--- config.mk ---
export PLATFORM = asap7
export DESIGN_NAME = polyphonic_organ
export DESIGN_NICKNAME = d
export VERILOG_FILES = /design/src/rtl/polyphonic_organ.sv
export SDC_FILE = /design/constraint.sdc
export NUM_CORES = 1
export LEC_CHECK = 0
export ABC_CLOCK_PERIOD_IN_PS = 1810
export BUFFER_PORTS_ARGS = -buffer_cell BUFx2_ASAP7_75t_R
export CAP_MARGIN = 10
export CORE_ASPECT_RATIO = 1.25
export CORE_MARGIN = 1
export CORE_UTILIZATION = 55
export CORNER = WC
export CTS_BUF_LIST = BUFx8_ASAP7_75t_R
export CTS_CLUSTER_SIZE = 28
export DETAILED_ROUTE_END_ITERATION = 8
export PLACE_DENSITY = 0.73
export SLEW_MARGIN = 20
export SYNTH_ARGS = -nofsm -noshare
export SYNTH_HDL_FRONTEND = slang
export SYNTH_SLANG_ARGS = --single-unit
--- constraint.sdc ---
# times in ps, capacitances in fF
create_clock -name clock -period 1810 [get_ports clock]
set_input_delay 90.5 -clock clock [delete_from_list [all_inputs] [get_ports clock]]
set_output_delay 90.5 -clock clock [all_outputs]
set_load 2 [all_outputs]
--- src/rtl/polyphonic_organ.sv ---
// Multi-voice square-wave organ core: per-voice phase accumulators with a runtime
// tuning word, shared octave shift, phase-aligned note start and full-pulse release.
module polyphonic_organ #(
  parameter int NUM_VOICES = 8,
  parameter int ACC_BITS   = 20,
  parameter int TUNE_BITS  = 19,
  parameter int VSEL_BITS  = 4
) (
  input  logic                                clock,
  input  logic                                reset,
  input  logic [NUM_VOICES-1:0]               keyPressed,
  input  logic [1:0]                          octaveSelect,
  input  logic                                tuneWrite,
  input  logic [VSEL_BITS-1:0]                tuneVoice,
  input  logic [TUNE_BITS-1:0]                tuneWord,
  output logic [NUM_VOICES-1:0]               noteOut,
  output logic [$clog2(NUM_VOICES+1)-1:0]     mixOut
);

  localparam int MIX_BITS = $clog2(NUM_VOICES + 1);
  localparam int PAD_BITS = ACC_BITS - TUNE_BITS;

  logic [TUNE_BITS-1:0] tune_q [NUM_VOICES];
  logic [TUNE_BITS-1:0] tune_d [NUM_VOICES];
  logic [ACC_BITS-1:0]  acc_q  [NUM_VOICES];
  logic [ACC_BITS-1:0]  acc_d  [NUM_VOICES];
  logic [ACC_BITS-1:0]  inc    [NUM_VOICES];
  logic [NUM_VOICES-1:0] gate_q, gate_d;
  logic [MIX_BITS-1:0]   mix_q, mix_d;
  logic [1:0]            shift;

  always_comb begin
    shift = 2'd3 - octaveSelect;
    for (int i = 0; i < NUM_VOICES; i++) begin
      inc[i] = {{PAD_BITS{1'b0}}, tune_q[i] >> shift};
    end
  end

  // Voice update priority: start on fresh press, release only in the low half, else run.
  always_comb begin
    for (int i = 0; i < NUM_VOICES; i++) begin
      // NOTE: every always_comb output gets a default first so no path leaves it unassigned (no latch).
      tune_d[i] = tune_q[i];
      acc_d[i]  = acc_q[i];
      gate_d[i] = gate_q[i];
      if (keyPressed[i] && !gate_q[i]) begin
        gate_d[i] = 1'b1;
        acc_d[i]  = '0;
      end else if (!keyPressed[i] && gate_q[i] && !acc_q[i][ACC_BITS-1]) begin
        gate_d[i] = 1'b0;
        acc_d[i]  = '0;
      end else if (gate_q[i]) begin
        acc_d[i] = acc_q[i] + inc[i];
      end
      // Indices at or above NUM_VOICES never match, so such writes are dropped.
      if (tuneWrite && (int'(tuneVoice) == i)) begin
        tune_d[i] = tuneWord;
      end
    end
  end

  always_comb begin
    noteOut = '0;
    for (int i = 0; i < NUM_VOICES; i++) begin
      noteOut[i] = gate_q[i] & acc_q[i][ACC_BITS-1];
    end
  end

  always_comb begin
    mix_d = '0;
    for (int i = 0; i < NUM_VOICES; i++) begin
      mix_d = mix_d + MIX_BITS'(noteOut[i]);
    end
  end

  assign mixOut = mix_q;

  always_ff @(posedge clock) begin
    if (reset) begin
      // NOTE: the tuning array is cleared on reset because a reset voice must stay silent until retuned.
      for (int i = 0; i < NUM_VOICES; i++) begin
        tune_q[i] <= '0;
        acc_q[i]  <= '0;
      end
      gate_q <= '0;
      mix_q  <= '0;
    end else begin
      // NOTE: state registers use non-blocking assignment so every flop samples pre-edge values.
      for (int i = 0; i < NUM_VOICES; i++) begin
        tune_q[i] <= tune_d[i];
        acc_q[i]  <= acc_d[i];
      end
      gate_q <= gate_d;
      mix_q  <= mix_d;
    end
  end

endmodule

### Word level (Yosys, flattened, before mapping)

Memories as Yosys holds them, arrays and structs flattened.
Index checks and enable logic that the tools add are counted.

| word-level totals | value |
|---|---|
| register bits after elaboration | 12 |
| bits in writable memories | 312 |
| bits of input ports | 36 |
| output and inout port bits | 12 |
| logic and storage cells | 198 |
| memories kept | 2 |

| operators by class | value |
|---|---|
| add/sub/neg operators | 16 |
| equality and inequality tests | 7 |
| shift operators | 8 |
| mux-type cells | 67 |
| bitwise logic cells | 24 |
| reduce and logical (&&, ||, !) cells | 65 |

Memories:

| memory | depth | width | rd ports | clocked after Yosys merged registers in | write ports | RTL line | source |
|---|---|---|---|---|---|---|---|
| acc_q | 8 | 20 | 8 | 0 | 8 | 25 | `logic [ACC_BITS-1:0] acc_q [NUM_VOICES];` |
| tune_q | 8 | 19 | 8 | 0 | 8 | 23 | `logic [TUNE_BITS-1:0] tune_q [NUM_VOICES];` |

Operator list:

| kind | number |
|---|---|
| 20-bit 2-to-1 mux | 32 |
| 19-bit 2-to-1 mux | 16 |
| 20-bit by 19-bit adder with 20-bit output | 8 |
| 19-bit by 2-bit >> shifter with 19-bit output | 8 |
| 1-bit logical AND | 32 |
| 1-bit logical NOT | 24 |
| 1-bit 2-to-1 mux | 19 |
| 4-bit by 1-bit adder with 4-bit output | 4 |
| 4-bit equality test, second input constant | 4 |
| 1-bit OR | 16 |
| 2-bit nonzero test | 8 |
| 1-bit AND | 8 |
| 4-bit by 3-bit equality test with 1-bit output, second input constant | 2 |
| 3-bit by 1-bit adder with 4-bit output | 1 |
| 4-bit by 2-bit equality test with 1-bit output, second input constant | 1 |
| 4-bit logical NOT | 1 |
| 2-bit by 1-bit adder with 3-bit output | 1 |
| 1-bit by 1-bit adder with 2-bit output | 1 |
| 2-bit subtractor, first input constant | 1 |

### Logic depth before layout (Yosys ltp)

Gate-level depths: netlist (run 1).
An unclocked memory read counts as a cell.

| depth | value |
|---|---|
| depth after elaboration | 9 |
| depth in mapped cells | 19 |
| mapped depth without buffers | 15 |

### Worst setup path before layout (run 1)

No wires, ideal clock.

| path | value |
|---|---|
| path type | input-to-reg |
| from | input port octaveSelect[1] |
| to | memory acc_q[7][16], in the netlist acc_q[1][76] |
| setup time | 29.1 ps |
| data arrival time | 813.7 ps |
| data required time | 1780.9 ps |
| setup slack | 967.2 ps |
| stages | 18 |
| path buffers | 3 |
| cell sequence | BUFx6f > BUFx12f > BUFx3 > NAND2x1 > OA211x2 > NOR2x1 > OR2x2 > FAx1 > AND2x2 > AO221x1 > AND3x1 > OA211x2 > OR4x1 > AND2x2 > AND2x2 > OR4x1 > NAND3x1 > AND3x2 |

RTL lines:

| element | RTL line | source |
|---|---|---|
| start: declaration | 12 | `input logic [1:0] octaveSelect,` |
| end: declaration | 25 |  |

==> results by group, run 1 <==
Setup path
  – R2R Path End: mixOut[3]$_SDFF_PP0_
  – Crit path DAT: 1168 ps
  – Worst path max stage delay: ~140 ps
  – Reg2reg setup slack: 938 ps
  – Setup crit start: octaveSelect[1]
  – Levels on crit path: 18
  – Crit-path cells: BUFx8 -> BUFx5 -> BUFx3 -> AND2x2 -> AO211x2 -> AOI21x1 -> FAx1 -> INVx1 -> AND2x2 -> AO221x1 -> AO21x1 -> AO221x1 -> NAND2x1 -> OA21x2 -> XNOR2x2 -> AND2x2 -> XNOR2x2 -> AND2x2
  – Worst Reg-to-Reg Cells: 12
  – Crit path kind: in -> reg
  – CP max stage cell: BUFx3
  – Critical Path Sink: acc_q[0][10]$_SDFFE_PP0P_
  – Critical Path Fanout Max: 81
  – WP data required: approximately 1900 ps
  – Crit path max-delay family: buffers and inverters
  – Buf/Inv on CP: 4
  – Critical path capture point type: flop
  – Reg2reg start: gate_q[0]$_SDFFE_PP0P_
  – CP dominant cell by count: AND2x2
  – CP Launch Type: input pin

Placed design
  – Post-DP HPWL: around 6 mm
  – Pre-CTS WS: about 620 ps
  – GPL Wtd Cong: 0.5793
  – I/O Buffers: 47

Synthesis
  – Simple-gate share of the synthesized area: between 20% and 30%
  – Avg Inst Size Synth: roughly 0.12 sq um
  – Synth Warn #: 1
  – Post-synthesis compound-gate area fraction: 29.80%
  – Post-synth top area cell: DFFHQNx1
  – Post-synthesis cell type count: 47
  – Post-synthesis net count: about 3600
  – Ranking of synthesized cells by area: DFFHQNx1 22%, OA211x2 9.8%, XNOR2x2 8.9%
  – Largest family of logic cells by synthesized area: compound AO/OA/AOI/OAI gates
  – XOR/XNOR Fraction of Synth Area: between 10% and 20%
  – Synthesized area: roughly 420 sq um
  – Top-area cell type share of the netlist area: between 20 and 25%
  – Adder-Cell Fraction of Synth Area: between 3 and 4%
  – Syn Inst Count: roughly 3500
  – Seq/Total Area, Yosys: 22.29%
  – FF+latch count, synth: 324

CTS
  – Cts bufs inserted: 43
  – Clock sinks: around 320
  – H-tree levels: 2
  – # Post-CTS Setup Buffers: 0
  – CTS tree: built
  – Clk slew on worst S/H paths: between 20 and 25 ps
  – Maximum clock path buffer count: 3
  – CTS Root Cell: BUFx8
  – Clock Latency Late Sink: ~130 ps

Floorplan
  – Die area: between 800 and 900 sq um
  – I/O pins: 48
  – # rows: approximately 110
  – Die Ht: about 33 um
  – Core Box Area: roughly 760 sq um
  – Initial Utilization: a little under three fifths
  – Die W: roughly 27 um

Global routing
  – First-pass GRT wire length: between 10 and 15 mm
  – Global route overflow: 0
  – GR Util All Layers: between 10% and 20%
  – Vias in the first global route: around 28000
  – Largest net degree at the start of global routing: just over 90

Route
  – DRT iter0 DRCs: 589
  – DRC errors left: 0
  – Routed len/inst: 2.331 um
  – Initial DRT Pass Iterations: 5
  – Post-route ant nets: 0
  – Vias/cell: 8.241
  – Routed wire length: between 8 and 9 mm
  – Vias: just under 30000

Timing
  – Unrepaired setup endpoints after global routing: false
  – Setup TNS: 0 ps
  – Final setup violation count: 0
  – Hold Slack: 11.67 ps
  – FMAX: approximately 940 MHz
  – Final cycle utilization of the critical path: between 50 and 60%
  – Slew Limit Fails: 0
  – Hold Fails Final Rpt: 0
  – Final WS setup: about 740 ps
  – Slew @ Worst Pin: roughly 240 ps
  – Relative slew margins: a little under a quarter
  – Min cycle time layout: between 1000 and 1500 ps
  – Fin Clk Skew: about 9.7 ps

Finish
  – Area delta synth->final: 0.2857%
  – Most frequent cells in the layout: 355 x OA211x2, 343 x NAND2x1, 317 x DFFHQNx1
  – Final #Nets: between 3000 and 4000
  – Fillers: around 4000
  – Most common cell after layout, fill and taps aside: OA211x2
  – Util after Layout: between 50% and 60%
  – Ant diodes: 0
  – Fraction of layout cells with a size suffix above 1: about two fifths

Power
  – Worst IR Drop VDD: between 600 and 700 uV
  – Pwr/cell area: approximately 1000 nW/um^2
  – Leakage: approximately 5600 nW

Job
  – Max_cap viols: 0

Outcome
  – Outcome: complete, no violations

Hold path
  – Worst hold-check path type: in -> reg
registers in the layout, indices dropped and copies added (netlist names):
register	count
tune_q	152
mixOut	4
acc_q	160
gate_q	8
metal layers:
metal  wire (um)  global-route usage, %
M7             0                      0
M5           161                  1.801
M6             0                      0
M2          3014                  23.94
M3          4497                  25.69
M4           668                  1.766
power by group:
| group | leakage [nW] | internal [mW] | switching (mW) | total, mW |
|---|---|---|---|---|
| clock network | 199 | 0.0831 | 0.0658 | 0.149 |
| logic | 4610 | 0.0422 | 0.0493 | 0.0961 |
| registers | 831 | 0.173 | 0.00519 | 0.179 |
metrics by stage:
stage | power (mW) | instances | cell area [sq um]
3_5_place_dp | 0.2791 | 3475 | 410.0
3_3_place_gp | 0.2773 | 3473 | 409.2
2_1_floorplan | 0.2720 | 3519 | 423.8
6_report | 0.4239 | 3578 | 425.0
5_1_grt | 0.4367 | 3578 | 425.0
4_1_cts | 0.4251 | 3561 | 421.6
area by class of cell:
class	instances	area (sq um)	share of cell area, %
clock buffer	55	9.623	2.264
timing repair buffer	98	10.48	2.466
sequential	324	94.58	22.25
multi-input combinational	2566	289.7	68.17
clock inverter	25	1.458	0.3430
tap	228	6.648	1.564
inverter	282	12.50	2.940
cells by family after synthesis:
group / Yosys count
simple gates: 1158
compound gates: 1028
fa+ha+maj: 102
flops: 324
buf+inv: 629
xor+xnor: 278
worst reg2reg max path, stage by stage (launching register included):
cell and delay [ps]:
DFFHQNx2 80, BUFx2 106, NOR2x1 105, FAx1 108, INVx1 30, FAx1 78, INVx1 32, FAx1 35
INVx1 30, FAx1 83, OR4x1 84, OR4x1 65, INVx1 15
cell usage after synthesis (all sizes together):
cell / count
OA211: 355
BUF: 347
NAND2: 343
DFFHQN: 324
INV: 282
XNOR2: 249
AND2: 202
OR3: 184
AO21: 138
OAI21: 136
OA21: 134
AND3: 133
NOR2: 112
AOI21: 92
MAJ: 91
OR2: 91
AOI211: 39
AO211: 37
OR4: 36
XOR2: 29
AND4: 22
AO31: 20
AO221: 19
NOR3: 15
AO22: 13
AOI22: 11
FA: 11
AOI221: 10
OA31: 9
OR5: 9
NAND3: 8
OA22: 6
AO32: 4
AND5: 3
OA221: 3
OAI22: 2
worst min path at each step:
stage                                    startpoint                        end  depth (start not counted)
after CTS                             keyPressed[6]     gate_q[6]$_SDFFE_PP0P_                          2
after floorplan           acc_q[0][11]$_SDFFE_PP0P_  acc_q[0][11]$_SDFFE_PP0P_                          2
after global routing                  keyPressed[1]     gate_q[1]$_SDFFE_PP0P_                          2
after global placement    acc_q[1][70]$_SDFFE_PP0P_  acc_q[1][70]$_SDFFE_PP0P_                          2
after detailed placement   acc_q[0][3]$_SDFFE_PP0P_   acc_q[0][3]$_SDFFE_PP0P_                          2
final                                 keyPressed[1]     gate_q[1]$_SDFFE_PP0P_                          2
timing repair:
item                                   CTS  global route
endpoints found under the hold margin    6             1
gates resized for setup                  0             0
hold buffers                             6             1
Note: power is estimated with default switching activity, not from simulation.
==> run 2, diff against run 1 <==
--- a/config.mk
+++ b/config.mk
@@ -5,7 +5,7 @@
 export SDC_FILE = /design/constraint.sdc
 export NUM_CORES = 1
 export LEC_CHECK = 0
-export ABC_CLOCK_PERIOD_IN_PS = 1810
+export ABC_CLOCK_PERIOD_IN_PS = 905
 export BUFFER_PORTS_ARGS = -buffer_cell BUFx2_ASAP7_75t_R
 export CAP_MARGIN = 10
 export CORE_ASPECT_RATIO = 1.25
@@ -15,7 +15,7 @@
 export CTS_BUF_LIST = BUFx8_ASAP7_75t_R
 export CTS_CLUSTER_SIZE = 28
 export DETAILED_ROUTE_END_ITERATION = 8
-export PLACE_DENSITY = 0.73
+export PLACE_DENSITY = 0.76
 export SLEW_MARGIN = 20
 export SYNTH_ARGS = -nofsm -noshare
 export SYNTH_HDL_FRONTEND = slang
==> constraint.sdc (replaced) <==
# times in ps, capacitances in fF
create_clock -name clock -period 905 [get_ports clock]
set_input_delay 45.25 -clock clock [delete_from_list [all_inputs] [get_ports clock]]
set_output_delay 45.25 -clock clock [all_outputs]
set_load 2 [all_outputs]
==> results by group, run 2 (same netlist as run 1, synthesis figures left out) <==
Floorplan
  – Die W: around 27 um
  – Core Box Area: roughly 760 sq um
  – I/O pins: 48
  – Die area: between 800 and 900 sq um
  – Die Ht: 33.04 um
  – # rows: 114
  – Initial Utilization: a little under three fifths

Setup path
  – CP dominant cell by count: AND2x2
  – CP Launch Type: flop
  – Crit path DAT: between 800 and 900 ps
  – Critical path capture point type: flop
  – WP data required: ~1000 ps
  – Worst path max stage delay: 95 ps
  – R2R Path End: acc_q[1][78]$_SDFFE_PP0P_
  – Worst Reg-to-Reg Cells: 15
  – CP max stage cell: DFFHQNx1
  – Reg2reg start: tune_q[1][60]$_SDFFE_PP0P_
  – Reg2reg setup slack: ~120 ps
  – Setup crit start: tune_q[1][60]$_SDFFE_PP0P_
  – Critical Path Fanout Max: 4
  – Crit-path cells: INVx1 -> OA211x2 -> NOR2x1 -> OR2x2 -> FAx1 -> AND2x2 -> AO221x1 -> AND3x1 -> OA211x2 -> OR4x1 -> AND2x2 -> OR4x1 -> AND2x2 -> AOI211x1 -> AO31x2
  – Crit path kind: reg -> reg

Timing
  – Hold Fails Final Rpt: 0
  – Setup TNS: 0 ps
  – Unrepaired setup endpoints after global routing: false
  – FMAX: about 1300 MHz
  – Relative slew margins: 24.43%
  – Slew @ Worst Pin: 241.8 ps
  – Final WS setup: between 100 and 150 ps
  – Min cycle time layout: approximately 800 ps
  – Final setup violation count: 0
  – Slew Limit Fails: 0
  – Final cycle utilization of the critical path: approximately 87%
  – Fin Clk Skew: 7.484 ps

Route
  – Routed len/inst: 2.231 um
  – DRC errors left: 0
  – Post-route ant nets: 0
  – DRT iter0 DRCs: between 700 and 800
  – Vias: approximately 30000
  – Routed wire length: 8.045 mm
  – Vias/cell: 8.113
  – Initial DRT Pass Iterations: 4

Outcome
  – Outcome: complete, no violations

Finish
  – Most frequent cells in the layout: 355 x OA211x2, 343 x NAND2x1, 317 x DFFHQNx1
  – Largest Register: acc_q
  – Area delta synth->final: 0.4611%
  – Number of flip-flops in the largest register: 160
  – Biggest regs: acc_q x160, tune_q x152, gate_q x8
  – Util after Layout: between 50% and 60%
  – Final #Nets: roughly 3400
  – Most common cell after layout, fill and taps aside: OA211x2
  – Ant diodes: 0
  – Fraction of layout cells with a size suffix above 1: between 40% and 50%

Global routing
  – Largest net degree at the start of global routing: between 60 and 70
  – Vias in the first global route: between 20000 and 30000
  – First-pass GRT wire length: ~13 mm
  – GR Util All Layers: between 10% and 20%
  – Global route overflow: 0

Hold path
  – Worst hold-check path type: in -> reg
  – Hold Crit Start: tuneWord[6]
  – End point of the worst hold path: tune_q[0][25]$_SDFFE_PP0P_
  – Worst Hold Path Cells: 2

CTS
  – CTS Root Cell: BUFx8
  – Cts bufs inserted: between 40 and 50
  – H-tree levels: 2
  – Clk slew on worst S/H paths: about 23 ps
  – Clock Latency Late Sink: ~120 ps
  – Clock sinks: 324
  – Maximum clock path buffer count: 3
  – PostCTS Resize Cnt: 0
  – CTS tree: built

Placed design
  – GPL Wtd Cong: between 0.5 and 0.6
  – Post-DP HPWL: 5.704 mm
  – Pre-CTS WS: approximately 49 ps
  – I/O Buffers: 47

Job
  – Max_cap viols: 0

Power
  – Leakage: about 5600 nW
  – Worst IR Drop VDD: a little over 900 uV
  – Pwr/cell area: slightly below 2000 nW/um^2
[run 2: changes by cell type in the layout (fill, tap and decap cells not counted), sizes merged]
cell	delta
INV	-3
BUF	+31
[run 2: final cells by class]
class | count | area (sq um)
Fill cell | 4084 | 337.1
Multi-Input combinational cell | 2566 | 289.7
Sequential cell | 324 | 94.58
Inverter | 282 | 12.50
Timing Repair Buffer | 129 | 11.50
Clock buffer | 55 | 9.623
Tap cell | 228 | 6.648
Clock inverter | 22 | 1.181
[run 2: worst max-delay path by stage]
stage	cells after the start	slack [ps]	end
floorplan	18	107	acc_q[1][76]$_SDFFE_PP0P_
global placement	14	53	acc_q[0][17]$_SDFFE_PP0P_
detailed placement	14	49	acc_q[0][17]$_SDFFE_PP0P_
CTS	15	123	acc_q[1][78]$_SDFFE_PP0P_
global route	15	95	acc_q[1][78]$_SDFFE_PP0P_
finish	15	121	acc_q[1][78]$_SDFFE_PP0P_
[run 2: critical path: cells and delay by family (launching register included)]
| kind | cells | cell delay (ps) |
|---|---|---|
| simple gates | 8 | 358 |
| compound gates | 5 | 237 |
| flops | 1 | 95 |
| fa+ha+maj | 1 | 49 |
| buf+inv | 1 | 24 |
[run 2: metal layers]
layer | up-vias | routed length, um | global-route usage, %
M1 | 11740 | - | -
M2 | 16390 | 3055 | 24.19
M3 | 1047 | 4292 | 24.07
M4 | 78 | 597 | 1.542
M5 | 0 | 100 | 1.311
M6 | 0 | 0 | 0
M7 | - | 0 | 0
[run 2: per-stage QoR]
| step | hold slack [ps] | instance area (sq um) | total power [mW] | cells |
|---|---|---|---|---|
| 6_report | 9.691 | 425.8 | 0.8372 | 3606 |
| 5_1_grt | 1.165 | 425.8 | 0.8618 | 3606 |
| 4_1_cts | 1.068 | 423.3 | 0.8395 | 3592 |
| 3_5_place_dp | 93.75 | 410.9 | 0.5520 | 3492 |
| 3_3_place_gp | 92.80 | 410.9 | 0.5508 | 3492 |
| 2_1_floorplan | 56.91 | 423.8 | 0.5383 | 3519 |
[run 2: report_power, final]
part	internal (mW)	switching, mW	leakage (nW)
Clock	0.165	0.129	195
Combinational	0.0843	0.0987	4610
Sequential	0.345	0.00992	831
Total	0.594	0.237	5640
[run 2: what timing repair did]
item,CTS,global route
hold buffers,23,2
endpoints found under the hold margin,39,9
setup buffers,0,0
==> run 3, diff against run 2 <==
--- a/config.mk
+++ b/config.mk
@@ -6,16 +6,15 @@
 export NUM_CORES = 1
 export LEC_CHECK = 0
 export ABC_CLOCK_PERIOD_IN_PS = 905
-export BUFFER_PORTS_ARGS = -buffer_cell BUFx2_ASAP7_75t_R
+export BUFFER_PORTS_ARGS = -buffer_cell BUFx3_ASAP7_75t_R
 export CAP_MARGIN = 10
 export CORE_ASPECT_RATIO = 1.25
 export CORE_MARGIN = 1
-export CORE_UTILIZATION = 55
+export CORE_UTILIZATION = 40
 export CORNER = WC
 export CTS_BUF_LIST = BUFx8_ASAP7_75t_R
 export CTS_CLUSTER_SIZE = 28
 export DETAILED_ROUTE_END_ITERATION = 8
-export PLACE_DENSITY = 0.76
 export SLEW_MARGIN = 20
 export SYNTH_ARGS = -nofsm -noshare
 export SYNTH_HDL_FRONTEND = slang
==> results by group, run 3 (same netlist as run 1, synthesis figures left out) <==
Route
  – Routed wire length: around 8.7 mm
  – Vias: 29360
  – DRC errors left: 0
  – Initial DRT Pass Iterations: 6
  – DRT iter0 DRCs: 659
  – Post-route ant nets: 0
  – Routed len/inst: ~2.3 um
  – Vias/cell: between 7 and 8

Timing
  – Final setup violation count: 0
  – FMAX: between 1000 and 1500 MHz
  – Setup TNS: 0 ps
  – Slew Limit Fails: 0
  – Final cycle utilization of the critical path: 86.08%
  – Relative slew margins: ~26%
  – Slew @ Worst Pin: about 240 ps
  – Hold Slack: roughly 13 ps
  – Hold Fails Final Rpt: 0
  – Final WS setup: about 130 ps
  – Unrepaired setup endpoints after global routing: false
  – Fin Clk Skew: between 8 and 9 ps
  – Min cycle time layout: 779.0 ps

Placed design
  – Pre-CTS WS: ~67 ps
  – I/O Buffers: 47
  – GPL Wtd Cong: ~0.57
  – Post-DP HPWL: between 6 and 7 mm

Setup path
  – Crit path DAT: slightly below 900 ps
  – Critical Path Fanout Max: 4
  – CP Launch Type: flop
  – Reg2reg start: tune_q[1][60]$_SDFFE_PP0P_
  – Reg2reg setup slack: between 100 and 150 ps
  – WP data required: slightly above 1000 ps
  – Worst Reg-to-Reg Cells: 15
  – R2R Path End: acc_q[1][76]$_SDFFE_PP0P_
  – Crit path kind: reg -> reg
  – Critical path capture point type: flop

Power
  – Comb pwr share: approximately 22%
  – Pwr/cell area: about 2000 nW/um^2
  – Leakage: 5658 nW
  – Clk pwr share: around 36%
  – Worst IR Drop VDD: around 1000 uV
  – Switching Share: between 20% and 30%
  – Pwr Total: ~0.85 mW
  – Sw power: ~0.24 mW
  – Int Pwr: roughly 0.6 mW
  – Flop pwr share: 41.7%

CTS
  – Maximum clock path buffer count: 3
  – CTS tree: built
  – Hold-fix buffer count after cts: 41
  – PostCTS Resize Cnt: 0
  – Clock Latency Late Sink: about 130 ps
  – # Post-CTS Setup Buffers: 0
  – Clock sinks: ~320
  – Clk slew on worst S/H paths: between 20 and 25 ps
  – Cts bufs inserted: 44
  – H-tree levels: 2
  – CTS Root Cell: BUFx8

Floorplan
  – I/O pins: 48
  – Initial Utilization: just over 40%
  – Die area: between 1000 and 1500 sq um
  – Die Ht: approximately 38 um
  – # rows: between 100 and 150
  – Core Box Area: roughly 1100 sq um
  – Die W: approximately 31 um

Finish
  – Area delta synth->final: 1.521%
  – Fraction of layout cells with a size suffix above 1: a little over two fifths
  – Fillers: between 5000 and 6000
  – Ant diodes: 0
  – Biggest regs: acc_q x160, tune_q x152, gate_q x8
  – Largest Register: acc_q
  – Most common cell after layout, fill and taps aside: OA211x2
  – Number of flip-flops in the largest register: 160
  – Most frequent cells in the layout: 355 x OA211x2, 343 x NAND2x1, 317 x DFFHQNx1
  – Final #Nets: approximately 3400

Hold path
  – Worst hold-check path type: in -> reg
  – Worst Hold Path Cells: 4
  – Hold Crit Start: keyPressed[6]
  – End point of the worst hold path: gate_q[6]$_SDFFE_PP0P_

Global routing
  – M3 Track Usage GR: a little under a fifth
  – GR Util M4: 1.289%
  – GR Util All Layers: ~8.6%
  – Global route hottest layer: M2
  – Largest net degree at the start of global routing: between 80 and 90
  – M2 GRT Util: between 10% and 20%
  – Global route overflow: 0
  – First-pass GRT wire length: between 10 and 15 mm
  – Vias in the first global route: between 20000 and 30000

Outcome
  – Outcome: complete, no violations

Job
  – Max_cap viols: 0
run 3: cell types whose count changed in the layout (fill, tap and decap cells not counted), moves of 2 or more:
cell,delta
BUFx3,+40
BUFx2,-23
INVx1,-4
BUFx10,-3
BUFx6f,-3
INVx3,+3
INVx2,+2
run 3: worst max-delay path by stage:
stage                     slack (ps)                        end  cells past startpoint                  startpoint
after floorplan                  107  acc_q[1][76]$_SDFFE_PP0P_                     18             octaveSelect[1]
final                            126  acc_q[1][76]$_SDFFE_PP0P_                     15  tune_q[1][60]$_SDFFE_PP0P_
after CTS                        120       mixOut[3]$_SDFF_PP0_                     11      gate_q[0]$_SDFFE_PP0P_
after global routing              86       mixOut[3]$_SDFF_PP0_                     11      gate_q[0]$_SDFFE_PP0P_
after global placement            70  acc_q[1][76]$_SDFFE_PP0P_                     16             octaveSelect[0]
after detailed placement          67  acc_q[0][54]$_SDFFE_PP0P_                     16             octaveSelect[0]
run 3: final cells by class:
class                      count  area, sq um  area share [%]
clock buffer                  57        9.973           2.318
clock inverter                23        1.341          0.3118
inverter                     282        12.50           2.904
multi-input combinational   2566        289.7           67.34
sequential                   324        94.58           21.98
tap                          336        9.798           2.277
timing repair buffer         140        12.33           2.867
run 3: power by group through the flow:
| stage | Sequential [mW] | Combinational, mW | Clock (mW) |
|---|---|---|---|
| floorplan | 0.365 | 0.174 | 0 |
| global placement | 0.367 | 0.187 | 0 |
| detailed placement | 0.367 | 0.188 | 0 |
| CTS | 0.356 | 0.191 | 0.311 |
| global route | 0.356 | 0.200 | 0.324 |
| finish | 0.355 | 0.190 | 0.306 |
run 3: critical path, cell delays in order, from the launching register on:
cell,delay [ps]
DFFHQNx1,95
INVx1,24
OA211x2,58
NOR2x1,27
OR2x2,37
FAx1,47
AND2x2,48
AO221x1,52
AND3x1,34
OA211x2,55
OR4x1,68
AND2x2,39
AND2x2,34
OR4x1,67
NAND3x1,31
AND3x2,43
run 3: through the flow:
stage	area [sq um]	std cells	utilization, %
finish	430.3	3728	40.93
global route	430.3	3728	40.93
CTS	428.9	3720	40.80
detailed placement	414.6	3599	39.44
global placement	414.6	3599	39.44
floorplan	423.8	3519	-
run 3: layer usage:
layer / part of all wire (%) / up-vias / wire, um
M6: 0.012 / 0 / 1
M2: 40 / 16620 / 3504
M1: - / 11760 / -
M4: 5.5 / 101 / 478
M5: 1.7 / 2 / 146
M7: 0 / - / 0
M3: 52 / 870 / 4547
